==> config.mk <==
export PLATFORM = asap7
export DESIGN_NAME = sccpu_uart_tx_flat
export DESIGN_NICKNAME = d
export VERILOG_FILES = /design/src/rtl/sccpu_uart_tx_if.sv /design/src/rtl/sccpu_uart_tx.sv /design/src/flat_wrapper.sv
export SDC_FILE = /design/constraint.sdc
export NUM_CORES = 1
export LEC_CHECK = 0
export ABC_AREA = 1
export BUFFER_PORTS_ARGS = -buffer_cell BUFx3_ASAP7_75t_R
export CORE_ASPECT_RATIO = 1.75
export CORE_MARGIN = 1.2
export CORE_UTILIZATION = 55
export CORNER = TC
export CTS_CLUSTER_SIZE = 16
export DETAILED_ROUTE_END_ITERATION = 8
export PLACE_DENSITY = 0.76
export SLEW_MARGIN = 0
export SYNTH_ARGS = -nofsm -noshare
export SYNTH_HDL_FRONTEND = slang
export SYNTH_SLANG_ARGS = --single-unit
==> constraint.sdc <==
# times in ps, capacitances in fF
create_clock -name clock -period 370 [get_ports clock]
set_input_delay 18.5 -clock clock [delete_from_list [all_inputs] [get_ports clock]]
set_output_delay 18.5 -clock clock [all_outputs]
set_load 10 [all_outputs]
==> src/rtl/sccpu_uart_tx_if.sv <==
// Data-memory bus between the single-cycle CPU and a memory-mapped peripheral.
// The CPU (master) drives the ALU address, store data and write enable; the
// peripheral (slave) returns its window-claim flag and load data.
interface sccpu_uart_tx_if;
    logic [31:0] addr;
    logic [31:0] wdata;
    logic        we;
    logic        sel;
    logic [31:0] rdata;

    modport master (
        output addr,
        output wdata,
        output we,
        input  sel,
        input  rdata
    );

    modport slave (
        input  addr,
        input  wdata,
        input  we,
        output sel,
        output rdata
    );
endinterface

==> src/rtl/sccpu_uart_tx.sv <==
// Memory-mapped UART transmitter for the single-cycle CPU data-memory port.
// Registers: TXDATA (+0x0, push), STATUS (+0x4), DIV (+0x8). Bytes are queued
// in a circular FIFO and sent LSB first at div clocks per bit.
// Optional feature macro: UART_TX_PARITY_EN adds an even parity bit (8E1) and
// sets STATUS bit 8; when undefined the frame is 8N1.
module sccpu_uart_tx #(
    parameter logic [31:0] BASE       = 32'h0000_FF00,
    parameter int          DEPTH_LOG2 = 3,
    parameter logic [15:0] DIV_RESET  = 16'd434
) (
    input  logic           clock,
    input  logic           reset,
    sccpu_uart_tx_if.slave bus,
    output logic           txd,
    output logic           irq
);
    localparam int                  DEPTH     = 2 ** DEPTH_LOG2;
    localparam logic [DEPTH_LOG2:0] DEPTH_CNT = (DEPTH_LOG2 + 1)'(DEPTH);
    localparam logic [1:0]          OFF_TXDATA = 2'd0;
    localparam logic [1:0]          OFF_STATUS = 2'd1;
    localparam logic [1:0]          OFF_DIV    = 2'd2;

`ifdef UART_TX_PARITY_EN
    typedef enum logic [2:0] {S_IDLE, S_START, S_DATA, S_PARITY, S_STOP} state_t;
`else
    typedef enum logic [2:0] {S_IDLE, S_START, S_DATA, S_STOP} state_t;
`endif

    // A divisor of zero would never end a bit period, so it is stored as 1.
    function automatic logic [15:0] clamp_div(input logic [15:0] value);
        return (value == 16'd0) ? 16'd1 : value;
    endfunction

    logic [7:0]            mem [DEPTH];
    logic [DEPTH_LOG2-1:0] wr_ptr;
    logic [DEPTH_LOG2-1:0] rd_ptr;
    logic [DEPTH_LOG2:0]   count;
    logic                  ovf;
    logic [15:0]           div;
    logic [15:0]           baud_cnt;
    logic [15:0]           baud_cnt_nxt;
    state_t                state;
    state_t                state_nxt;
    logic [7:0]            shift;
    logic [7:0]            shift_nxt;
    logic [2:0]            bit_idx;
    logic [2:0]            bit_idx_nxt;
`ifdef UART_TX_PARITY_EN
    logic [7:0]            tx_byte;
`endif

    logic        sel;
    logic [31:0] rdata;
    logic [31:0] status;
    logic        fifo_full;
    logic        fifo_empty;
    logic        wr_acc;
    logic        push_req;
    logic        push;
    logic        pop;
    logic        div_wr;
    logic        ovf_clr;
    logic        unused_bits;

    assign sel         = (bus.addr[31:4] == BASE[31:4]) && (bus.addr[3:2] != 2'b11);
    assign bus.sel     = sel;
    assign bus.rdata   = rdata;
    assign unused_bits = ^{bus.wdata[31:16], bus.addr[1:0]};

    assign fifo_full  = (count == DEPTH_CNT);
    assign fifo_empty = (count == '0);
    assign wr_acc     = bus.we & sel;
    assign push_req   = wr_acc && (bus.addr[3:2] == OFF_TXDATA);
    assign push       = push_req && !fifo_full;
    assign div_wr     = wr_acc && (bus.addr[3:2] == OFF_DIV);
    assign ovf_clr    = wr_acc && (bus.addr[3:2] == OFF_STATUS) && bus.wdata[3];

    // Assemble STATUS from the registered FIFO/FSM state.
    always_comb begin
        status      = '0;
        status[0]   = fifo_full;
        status[1]   = fifo_empty;
        status[2]   = (state != S_IDLE);
        status[3]   = ovf;
        status[7:4] = 4'(count);
`ifdef UART_TX_PARITY_EN
        status[8]   = 1'b1;
`endif
    end

    // Load data mux; loads see state from before this cycle's edge.
    always_comb begin
        rdata = '0;
        if (sel) begin
            case (bus.addr[3:2])
                OFF_STATUS: rdata = status;
                OFF_DIV:    rdata = {16'b0, div};
                default:    rdata = '0;
            endcase
        end
    end

    // FIFO pointers, occupancy and sticky overflow flag.
    always_ff @(posedge clock or negedge reset) begin
        if (!reset) begin
            wr_ptr <= '0;
            rd_ptr <= '0;
            count  <= '0;
            ovf    <= 1'b0;
        end else begin
            if (push) wr_ptr <= wr_ptr + 1'b1;
            if (pop)  rd_ptr <= rd_ptr + 1'b1;
            case ({push, pop})
                2'b10:   count <= count + 1'b1;
                2'b01:   count <= count - 1'b1;
                default: count <= count;
            endcase
            if (push_req && fifo_full) ovf <= 1'b1;
            else if (ovf_clr)          ovf <= 1'b0;
        end
    end

    // FIFO storage; contents need no reset because count gates every read.
    always_ff @(posedge clock) begin
        if (push) mem[wr_ptr] <= bus.wdata[7:0];
    end

    // Baud divisor register; a new value is picked up at the next bit reload.
    always_ff @(posedge clock or negedge reset) begin
        if (!reset)      div <= DIV_RESET;
        else if (div_wr) div <= clamp_div(bus.wdata[15:0]);
    end

    // Transmit FSM next state, baud counter, bit counter and FIFO pop.
    always_comb begin
        state_nxt    = state;
        baud_cnt_nxt = baud_cnt;
        shift_nxt    = shift;
        bit_idx_nxt  = bit_idx;
        pop          = 1'b0;
        case (state)
            S_IDLE: begin
                if (!fifo_empty) begin
                    pop          = 1'b1;
                    shift_nxt    = mem[rd_ptr];
                    bit_idx_nxt  = 3'd0;
                    baud_cnt_nxt = div - 16'd1;
                    state_nxt    = S_START;
                end
            end
            S_START: begin
                if (baud_cnt == 16'd0) begin
                    baud_cnt_nxt = div - 16'd1;
                    state_nxt    = S_DATA;
                end else begin
                    baud_cnt_nxt = baud_cnt - 16'd1;
                end
            end
            S_DATA: begin
                if (baud_cnt == 16'd0) begin
                    baud_cnt_nxt = div - 16'd1;
                    if (bit_idx == 3'd7) begin
`ifdef UART_TX_PARITY_EN
                        state_nxt = S_PARITY;
`else
                        state_nxt = S_STOP;
`endif
                    end else begin
                        shift_nxt   = {1'b0, shift[7:1]};
                        bit_idx_nxt = bit_idx + 3'd1;
                    end
                end else begin
                    baud_cnt_nxt = baud_cnt - 16'd1;
                end
            end
`ifdef UART_TX_PARITY_EN
            S_PARITY: begin
                if (baud_cnt == 16'd0) begin
                    baud_cnt_nxt = div - 16'd1;
                    state_nxt    = S_STOP;
                end else begin
                    baud_cnt_nxt = baud_cnt - 16'd1;
                end
            end
`endif
            S_STOP: begin
                if (baud_cnt == 16'd0) begin
                    state_nxt = S_IDLE;
                end else begin
                    baud_cnt_nxt = baud_cnt - 16'd1;
                end
            end
            default: state_nxt = S_IDLE;
        endcase
    end

    // Transmit FSM control registers.
    always_ff @(posedge clock or negedge reset) begin
        if (!reset) begin
            state    <= S_IDLE;
            baud_cnt <= '0;
            bit_idx  <= '0;
        end else begin
            state    <= state_nxt;
            baud_cnt <= baud_cnt_nxt;
            bit_idx  <= bit_idx_nxt;
        end
    end

    // Transmit data shift register (and parity source byte).
    always_ff @(posedge clock) begin
        shift <= shift_nxt;
`ifdef UART_TX_PARITY_EN
        if (pop) tx_byte <= mem[rd_ptr];
`endif
    end

    // Serial line follows the FSM state, so reset forces it high at once.
    always_comb begin
        case (state)
            S_START:  txd = 1'b0;
            S_DATA:   txd = shift[0];
`ifdef UART_TX_PARITY_EN
            S_PARITY: txd = ^tx_byte;
`endif
            default:  txd = 1'b1;
        endcase
    end

    // Interrupt when nothing is queued and the line is idle, one cycle late.
    always_ff @(posedge clock or negedge reset) begin
        if (!reset) irq <= 1'b1;
        else        irq <= (state == S_IDLE) && fifo_empty;
    end
endmodule

==> src/flat_wrapper.sv <==
// flat-port wrapper written by rule: the top's interface ports become plain ports
module sccpu_uart_tx_flat 
#(
    parameter logic [31:0] BASE       = 32'h0000_FF00,
    parameter int          DEPTH_LOG2 = 3,
    parameter logic [15:0] DIV_RESET  = 16'd434
)
  (clock, reset, txd, irq, bus_addr, bus_wdata, bus_we, bus_sel, bus_rdata);
  sccpu_uart_tx_if bus_i ();
  input  logic clock;
  input  logic reset;
  output logic txd;
  output logic irq;
  input wire logic [$bits(bus_i.addr)-1:0] bus_addr;
  input wire logic [$bits(bus_i.wdata)-1:0] bus_wdata;
  input wire logic [$bits(bus_i.we)-1:0] bus_we;
  output wire logic [$bits(bus_i.sel)-1:0] bus_sel;
  output wire logic [$bits(bus_i.rdata)-1:0] bus_rdata;
  assign bus_i.addr = bus_addr;
  assign bus_i.wdata = bus_wdata;
  assign bus_i.we = bus_we;
  assign bus_sel = bus_i.sel;
  assign bus_rdata = bus_i.rdata;
  sccpu_uart_tx #(.BASE(BASE), .DEPTH_LOG2(DEPTH_LOG2), .DIV_RESET(DIV_RESET)) u_core (.clock(clock), .reset(reset), .bus(bus_i), .txd(txd), .irq(irq));
endmodule
# After elaboration in Yosys (flattened, before gate mapping)
# Memories as Yosys holds them, arrays and structs flattened.
# Index checks and enable logic that the tools add are counted.
totals:
  out_inout_bits: 35
  word_cells: 89
  mem_bits_rw: 64
  memories: 1
  regBits: 58
  inputBits: 67
op_classes:
  n_addsub: 7
  n_reduce_logical: 23
  mux: 29
  n_eq_ne: 18
  n_bitwise: 1
memory_table:
  columns: ["memory", "words", "width", "read_ports", "rd_ports_with_merged_regs", "wr", "line_no", "source"]
  rows:
  - ["u_core.mem", 8, 8, 1, 0, 1, "sccpu_uart_tx.sv:34", "logic [7:0] mem [DEPTH];"]
op_table:
  columns: ["cell", "count"]
  rows:
  - ["$mux 16", 5]
  - ["$pmux 16 s3", 1]
  - ["$logic_not 16->1", 2]
  - ["$pmux 16 s2", 1]
  - ["$sub 16x1->16 const B", 2]
  - ["$eq 28x12->1 const B", 1]
  - ["$mux 3", 8]
  - ["$mux 8", 3]
  - ["$pmux 8 s2", 1]
  - ["$pmux 3 s4", 1]
  - ["$add 3x1->3 const B", 3]
  - ["$logic_and 1x1->1", 8]
  - ["$ne 2x1->1 const B", 4]
  - ["$ne 2x2->1 const B", 4]
  - ["$pmux 4 s2", 1]
  - ["$eq 3x2->1 const B", 2]
  - ["$mux 1", 6]
  - ["$pmux 3 s2", 1]
  - ["$reduce_bool 2->1", 3]
  - ["$reduce_bool 3->1", 2]
  - ["$reduce_and 5->1", 1]
  - ["$add 4x1->4 const B", 1]
  - ["$eq 2x1->1 const B", 2]
  - ["$eq 2x2->1 const B", 2]
  - ["13 further kinds", 13]

# Longest topological paths before layout
# Gate-level depths: netlist (run 1).
depth:
  depth_word: 7
  depth_mapped: 15
  ltp_nobuf: 14

# Least setup slack after synthesis (run 1)
# OpenSTA, ideal clock, no wires.
synth_timing:
  path_kind: "reg-to-reg"
  start: "register u_core.state[0]"
  end: "register u_core.count[2]"
  t_required_ps: 351.1
  arrival_time_ps: 327.2
  path_buffers: 1
  stages_incl_launch_ff: 12
  period_less_slack_ps: 346.1
  setup_time_ps: 18.9
  slack_ps: 23.9
  cell_sequence: "DFFASRHQNx1 -> BUFx3 -> AND2x2 -> INVx1 -> NOR2x1 -> INVx1 -> AOI21x1 -> FAx1 -> NOR2x1 -> NAND3x1 -> NAND2x1 -> XOR2x2"
synth_between:
  elab_chain_cells: 4
  elab_cells_between_ends: 6
  cone_classes: "2 x eq/ne; 2 x mux; 2 x reduce/logical"
synth_lines:
  columns: ["item", "line_no", "source"]
  rows:
  - ["start, declared", "sccpu_uart_tx.sv:42", "state_t state;"]
  - ["start signal, assigned", "sccpu_uart_tx.sv:204", "state <= state_nxt;"]
  - ["$logic_not 3->1 (*)", "sccpu_uart_tx.sv:141", "case (state)"]
  - ["$mux 1 (*)", "sccpu_uart_tx.sv:141", null]
  - ["$eq 2x1->1 or $eq 2x2->1 (tied branches)", "sccpu_uart_tx.sv:113", "case ({push, pop})"]
  - ["$pmux 4 s2 or $reduce_bool 2->1 (tied branches)", null, null]
  - ["end signal, assigned", "sccpu_uart_tx.sv:114", "2'b10: count <= count + 1'b1;"]
  - ["end signal, assigned", "sccpu_uart_tx.sv:115", "2'b01: count <= count - 1'b1;"]
  - ["end signal, assigned", "sccpu_uart_tx.sv:116", "default: count <= count;"]
  - ["end, declared", "sccpu_uart_tx.sv:37", "logic [DEPTH_LOG2:0] count;"]
# Every way passes the cells marked *; elsewhere a longest branch is shown, timed or not.
# A chain may end at the register's enable or synchronous reset.

# Worst setup path in the final report (run 1)
layout_timing:
  start: "register u_core.baud_cnt[2]"
  end: "register u_core.baud_cnt[12]"
layout_between:
  elab_chain_cells: 3
  elab_cells_between_ends: 7
  cone_classes: "1 x add/sub; 1 x eq/ne; 3 x mux; 2 x reduce/logical"
layout_lines:
  columns: ["item", "line_no", "source"]
  rows:
  - ["start, declared", "sccpu_uart_tx.sv:40", "logic [15:0] baud_cnt;"]
  - ["start signal, assigned", "sccpu_uart_tx.sv:205", "baud_cnt <= baud_cnt_nxt;"]
  - ["$sub 16x1->16 or $logic_not 16->1 (tied branches)", null, null]
  - ["$mux 16 (tied with other cells)", "sccpu_uart_tx.sv:152, sccpu_uart_tx.sv:160", null]
  - ["$pmux 16 s3 or $reduce_and 3->1 (tied branches)", null, null]
# Several ways; a longest one is shown, not always the timed one. The select of a mux whose other input is x is not followed.

==> results.cfg, run 1 <==
[run_status]
run_status = finished clean

[routing]
m3_wirelength_um = 1420
drc_errors = 0
postRouteAntennaNets = 0
detail_route.wirelength.m2_um = 683
route.m4.wl_um = 128
routedWlPerCell_um = 1.91
via_count = 7908
detailedRoute.firstPassIterationCount = 4
first_iter_violations = 138
routed_via_density = 6.46
route.final.wire_length_um = 2340

[critical_path]
timing.critical_path.to_type = flop
setup.reg_to_reg.worst_slack_ps = 21
reg2regPathDepth = 9
startpoint_type = flop
worst-endpoint-required_ps = 432
r2r_end = u_core.baud_cnt[12]$_DFFE_PN0P_
r2r_start = u_core.baud_cnt[2]$_DFFE_PN0P_
worst-path-max-fanout = 15
crit_type = flop to flop
data_arrival_time_at_the_worst_slack_endpoint_ps = 411

[pwr]
cellPowerDensity_nw_per_um2 = 6560
peakVddDrop_mv = 3.81
report.power.total_mw = 0.887
total_leakage_power_nw = 130

[sta]
fmax_mhz = 2860
setup-tns-final_ps = 0
fin_skew_ps = 6.14
finish_stage_setup_viols = 0
layout_worst_path_cycle_share_pct = 94.4
timing.final.crit_period_ps = 349
report.final.hold_viol_count = 0
timing.max_slew.rel_slack_pct = 29.2
fin_hold_ws_ps = 4.28
worst_slew_pin_slew_ps = 226
grt_setup_unrepaired = no
final_max_tran_viols = 0

[finish]
net_count_final = 1140
commonest_non_fill_non_tap_cell_in_the_layout = INVx1_ASAP7_75t_R
diodes = 0
drive_gt1_share_pct = 26.7
layout_common_cells = 125 x INVx1_ASAP7_75t_R, 107 x AO21x1_ASAP7_75t_R, 97 x OAI21x1_ASAP7_75t_R, 97 x BUFx3_ASAP7_75t_R, 89 x NAND2x1_ASAP7_75t_R
fin_area_um2 = 135
fin_cells = 1225
area.growth.synth_to_final_pct = 16.8
multiInputGateArea_um2 = 64.5
n_fill_cell = 1127
sequential_cell_area_um2 = 39.6

[grt]
groute.usage.overall_pct = 10.1
first_global_vias = 7729
grt_overflow = 0
grt_pass1_wl_um = 3730
largest_net_degree_at_the_start_of_global_routing = 45

[yosys]
mappedNetlistArea_um2 = 116
yosys_register_bits = 121
async_flop_share_pct = 40.5
yosys_warnings = 1
syn-instance-count = 909
postSynth.topFlopCell = DFFHQNx1_ASAP7_75t_R
synth.distinct_cells = 40
synth.yosys.seq_area_share_pct = 34.2
post_synth.cell_area_avg_um2 = 0.127

[place]
detailed_place.area_um2 = 126
place_congestion = 0.542
place_inst = 1143
io_buffer_count = 67
dp_hpwl_um = 1750

[clocking]
cts_made_buffers = 17
clock_path_buffers = 2
cts_tree = done
cts_root_buffer = BUFx4_ASAP7_75t_R
clock_tree.htree_level_count = 4
worst_skew_pair.late_latency_ps = 85
cts.clk_slew.worst_paths_ps = 16
cts_resized = 0
cts_setup_buffers = 0
clock_sinks = 121

[floorplanning]
ios = 102
die_span_x_um = 13.4
initial_standard_cell_utilization_of_the_core_pct = 56.2
fp-row-count = 70
fp.coreArea_um2 = 206
full_die_area_um2 = 289
vertical_die_dimension_um = 21.6

[worst_hold_path]
hold_path_depth = 5
worstHoldPathType = primary input to flop
hp-start = bus_wdata[6]
holdPathEnd = u_core.mem[3][6]$_DFFE_PP_

[run]
maxCapViolCount = 0
-- state kept, by name, summed over array words and instances, names as in the netlist --
name             cells
u_core.state         2
u_core.ovf           1
u_core.wr_ptr        3
u_core.mem          64
u_core.shift         8
u_core.baud_cnt     16
u_core.count         4
u_core.irq           1
u_core.bit_idx       3
u_core.rd_ptr        3
u_core.div          16
-- Yosys cell counts (6+ instances only) --
| cell | n | area share [%] |
|---|---|---|
| OAI21x1_ASAP7_75t_R | 97 | 9.8 |
| INVx1_ASAP7_75t_R | 125 | 4.7 |
| XOR2x2_ASAP7_75t_R | 28 | 3.9 |
| AND2x2_ASAP7_75t_R | 41 | 3.1 |
| BUFx2_ASAP7_75t_R | 50 | 3.1 |
| NOR3x1_ASAP7_75t_R | 8 | 1.1 |
| OA21x2_ASAP7_75t_R | 7 | 0.62 |
| BUFx6f_ASAP7_75t_R | 7 | 0.88 |
| AO32x1_ASAP7_75t_R | 9 | 0.91 |
| NAND2x1_ASAP7_75t_R | 89 | 6.7 |
| NOR2x2_ASAP7_75t_R | 6 | 0.76 |
| DFFHQNx1_ASAP7_75t_R | 72 | 18 |
| AND3x1_ASAP7_75t_R | 21 | 1.6 |
| DFFASRHQNx1_ASAP7_75t_R | 49 | 16 |
| BUFx3_ASAP7_75t_R | 11 | 0.83 |
| AO21x1_ASAP7_75t_R | 107 | 8.1 |
| AOI21x1_ASAP7_75t_R | 26 | 2.6 |
| NOR2x1_ASAP7_75t_R | 48 | 3.6 |
| AO22x1_ASAP7_75t_R | 6 | 0.68 |
| OR3x1_ASAP7_75t_R | 8 | 0.60 |
| NAND3x1_ASAP7_75t_R | 55 | 7.6 |
-- routing by layer --
layer  global-route usage (%)  share of wire (%)  vias up
M7                          0                  0        -
M6                          0                  0        0
M5                       3.30                4.7        0
M4                       1.78                5.5       90
M3                       25.8                 61      321
M2                       17.1                 29     4307
M1                          -                  -     3190
-- stage by stage --
stage / util [%] / worst slack (ps)
after CTS: 65.6 / 20.0
after global placement: 61.0 / 24.7
after detailed placement: 61.0 / 17.8
after global routing: 65.6 / 8.82
after floorplan: - / 23.9
final: 65.6 / 20.9
-- what timing repair did --
item                                    in CTS  in global routing
hold buffers                                50                  0
endpoints found under the setup margin       0                  0
hold endpoints to repair                   130                  0
-- kinds of logic after synthesis --
group | count (synthesis) | synth area share [%]
and+or+nand+nor | 300 | 28.2
AOI/OAI and AO/OA | 254 | 22.9
buffers and inverters | 199 | 10.1
DFF | 121 | 34.2
xor gates and xnor gates | 32 | 4.43
other | 2 | 0.0755
adders and majority gates | 1 | 0.176
-- report_power, final --
part           switching, mW  internal, mW  total, mW
Combinational         0.0346        0.0182     0.0529
Sequential      0.0000000369         0.350      0.351
Clock                  0.182         0.302      0.483
Total                  0.217         0.670      0.887
-- final cells by class --
type                            instances  share of cell area, %
Timing Repair Buffer                  150                   9.29
Multi-Input combinational cell        587                   47.7
Clock inverter                          9                  0.636
Clock buffer                           23                   3.75
Tap cell                              140                   3.02
Inverter                              130                   4.27
Tie cell                               65                   2.10
Sequential cell                       121                   29.3
-- worst max-delay path, cell delays in order (launching register included) --
cell and delay, ps:
DFFASRHQNx1_ASAP7_75t_R 68, AND2x2_ASAP7_75t_R 32, AND3x4_ASAP7_75t_R 31, NAND3x2_ASAP7_75t_R 22, NOR3x2_ASAP7_75t_R 30, NAND2x2_ASAP7_75t_R 20, OAI21x1_ASAP7_75t_R 21, NAND2x2_ASAP7_75t_R 52
NOR2x1_ASAP7_75t_R 29, OAI21x1_ASAP7_75t_R 18
-- how the worst max path moves through the flow --
stage	startpoint	end	slack, ps	cells after the start
final	u_core.baud_cnt[2]$_DFFE_PN0P_	u_core.baud_cnt[12]$_DFFE_PN0P_	21	9
after global routing	u_core.baud_cnt[2]$_DFFE_PN0P_	u_core.baud_cnt[12]$_DFFE_PN0P_	9	9
after CTS	u_core.baud_cnt[2]$_DFFE_PN0P_	u_core.baud_cnt[12]$_DFFE_PN0P_	20	9
after global placement	u_core.baud_cnt[2]$_DFFE_PN0P_	u_core.baud_cnt[14]$_DFFE_PN0P_	25	9
after floorplan	u_core.state[0]$_DFFE_PN0P_	u_core.count[2]$_DFFE_PN0P_	24	11
after detailed placement	u_core.baud_cnt[2]$_DFFE_PN0P_	u_core.baud_cnt[12]$_DFFE_PN0P_	18	9
Note: power is estimated with default switching activity, not from simulation.
==> inputs of run 2 (changes only) <==
Settings changed: PLACE_DENSITY 0.76 to 0.77.
==> results.cfg, run 2 (synthesis results as in run 1) <==
[run_status]
run_status = finished clean

[pwr]
total_leakage_power_nw = 129
peakVddDrop_mv = 4.90
report.power.total_mw = 0.841
cellPowerDensity_nw_per_um2 = 6250

[routing]
m3_wirelength_um = 1400
detailedRoute.firstPassIterationCount = 4
routed_via_density = 6.47
detail_route.wirelength.m2_um = 665
via_count = 7907
postRouteAntennaNets = 0
routedWlPerCell_um = 1.88
route.final.wire_length_um = 2310
first_iter_violations = 160
drc_errors = 0
route.m4.wl_um = 138

[sta]
final_max_tran_viols = 0
fmax_mhz = 2870
finish_stage_setup_viols = 0
layout_worst_path_cycle_share_pct = 94.3
report.final.hold_viol_count = 0
fin_hold_ws_ps = 5.07
worst_slew_pin_slew_ps = 217
setup-tns-final_ps = 0
timing.final.crit_period_ps = 349
fin_skew_ps = 5.42
grt_setup_unrepaired = no
timing.max_slew.rel_slack_pct = 32.3

[finish]
flip_flop_count_of_the_largest_register_after_layout = 64
reg_top3 = u_core.mem (64), u_core.baud_cnt (16), u_core.div (16)
area.growth.synth_to_final_pct = 16.2
commonest_non_fill_non_tap_cell_in_the_layout = INVx1_ASAP7_75t_R
finalCoreUtilization_pct = 65.3
drive_gt1_share_pct = 26.6
layout_common_cells = 125 x INVx1_ASAP7_75t_R, 107 x AO21x1_ASAP7_75t_R, 97 x OAI21x1_ASAP7_75t_R, 94 x BUFx3_ASAP7_75t_R, 89 x NAND2x1_ASAP7_75t_R
net_count_final = 1138
diodes = 0
registers.top_by_ff_count = u_core.mem
fin_area_um2 = 135

[floorplanning]
ios = 102
fp-row-count = 70
vertical_die_dimension_um = 21.6
full_die_area_um2 = 289
initial_standard_cell_utilization_of_the_core_pct = 56.2
fp.coreArea_um2 = 206
die_span_x_um = 13.4

[clocking]
clock_sinks = 121
worst_skew_pair.late_latency_ps = 85
clock_tree.htree_level_count = 4
cts_tree = done
cts_resized = 0
cts_made_buffers = 17
clock_path_buffers = 2
cts.clk_slew.worst_paths_ps = 14
cts_root_buffer = BUFx4_ASAP7_75t_R

[grt]
largest_net_degree_at_the_start_of_global_routing = 45
grt_pass1_wl_um = 3670
first_global_vias = 7750
grt_overflow = 0
groute.usage.overall_pct = 9.96

[critical_path]
worst-path-max-fanout = 15
startpoint_type = flop
crit_type = flop to flop
worst-endpoint-required_ps = 433
timing.critical_path.to_type = flop
data_arrival_time_at_the_worst_slack_endpoint_ps = 412

[worst_hold_path]
worstHoldPathType = primary input to flop

[run]
maxCapViolCount = 0

[place]
dp_hpwl_um = 1730
place_congestion = 0.553
detailed_place.area_um2 = 126
io_buffer_count = 67
## run 2: where the power goes
part / internal (mW) / total (mW) / switching, mW / leakage, nW
combinational: 0.0180 / 0.0527 / 0.0346 / 96.8
clock: 0.268 / 0.438 / 0.169 / 7.67
sequential: 0.351 / 0.351 / 0.0000000367 / 24.8
total: 0.637 / 0.841 / 0.204 / 129
## run 2: worst paths after layout
kind                                                start                         endpoint  slack (ps)  depth (start not counted)
max                        u_core.baud_cnt[2]$_DFFE_PN0P_  u_core.baud_cnt[14]$_DFFE_PN0P_          21                          9
min reg2reg                 u_core.shift[7]$_SDFFCE_PP0P_    u_core.shift[7]$_SDFFCE_PP0P_          53                          1
max in group asynchronous                           reset             u_core.irq$_DFF_PN1_         234                          6
max reg2reg                u_core.baud_cnt[2]$_DFFE_PN0P_  u_core.baud_cnt[14]$_DFFE_PN0P_          21                          9
min in group asynchronous                           reset        u_core.div[8]$_DFFE_PN1P_          15                          6
min                                                bus_we           u_core.ovf$_DFFE_PN0P_           5                          5
## run 2: cell type report
cell class / count / area (um2)
multi-input combinational: 587 / 64.5
clock buffer: 23 / 4.64
timing repair buffer: 148 / 12.5
fill: 1094 / 71.5
sequential: 121 / 39.6
clock inverter: 9 / 0.700
tie: 65 / 2.84
tap: 140 / 4.08
inverter: 130 / 5.77
## run 2: through the flow
stage	instances	setup slack, ps
global placement	1142	26.0
detailed placement	1142	20.7
finish	1223	21.0
CTS	1223	19.8
floorplan	972	23.9
global route	1223	7.25
## run 2: worst max-delay path: stages, from the launching register on
cell and delay, ps:
DFFASRHQNx1_ASAP7_75t_R 68, AND2x2_ASAP7_75t_R 32, AND3x4_ASAP7_75t_R 31, NAND3x2_ASAP7_75t_R 22, NOR3x2_ASAP7_75t_R 31, NAND2x2_ASAP7_75t_R 21, OAI21x1_ASAP7_75t_R 22, NAND2x2_ASAP7_75t_R 50
NOR2x1_ASAP7_75t_R 31, OAI21x1_ASAP7_75t_R 17
## run 2: metal layers
layer  vias to the layer above  track usage (%)  share of wire (%)
M1                        3186                -                  -
M2                        4283             16.9                 29
M3                         350             25.2                 61
M4                          88             2.13                6.0
M5                           0             3.23                4.4
M6                           0                0                  0
M7                           -                0                  0
## run 2: what timing repair did
item                                   4_1_cts  5_1_grt
endpoints found under the hold margin      130        0
setup buffers                                0        0
hold buffers                                49        0
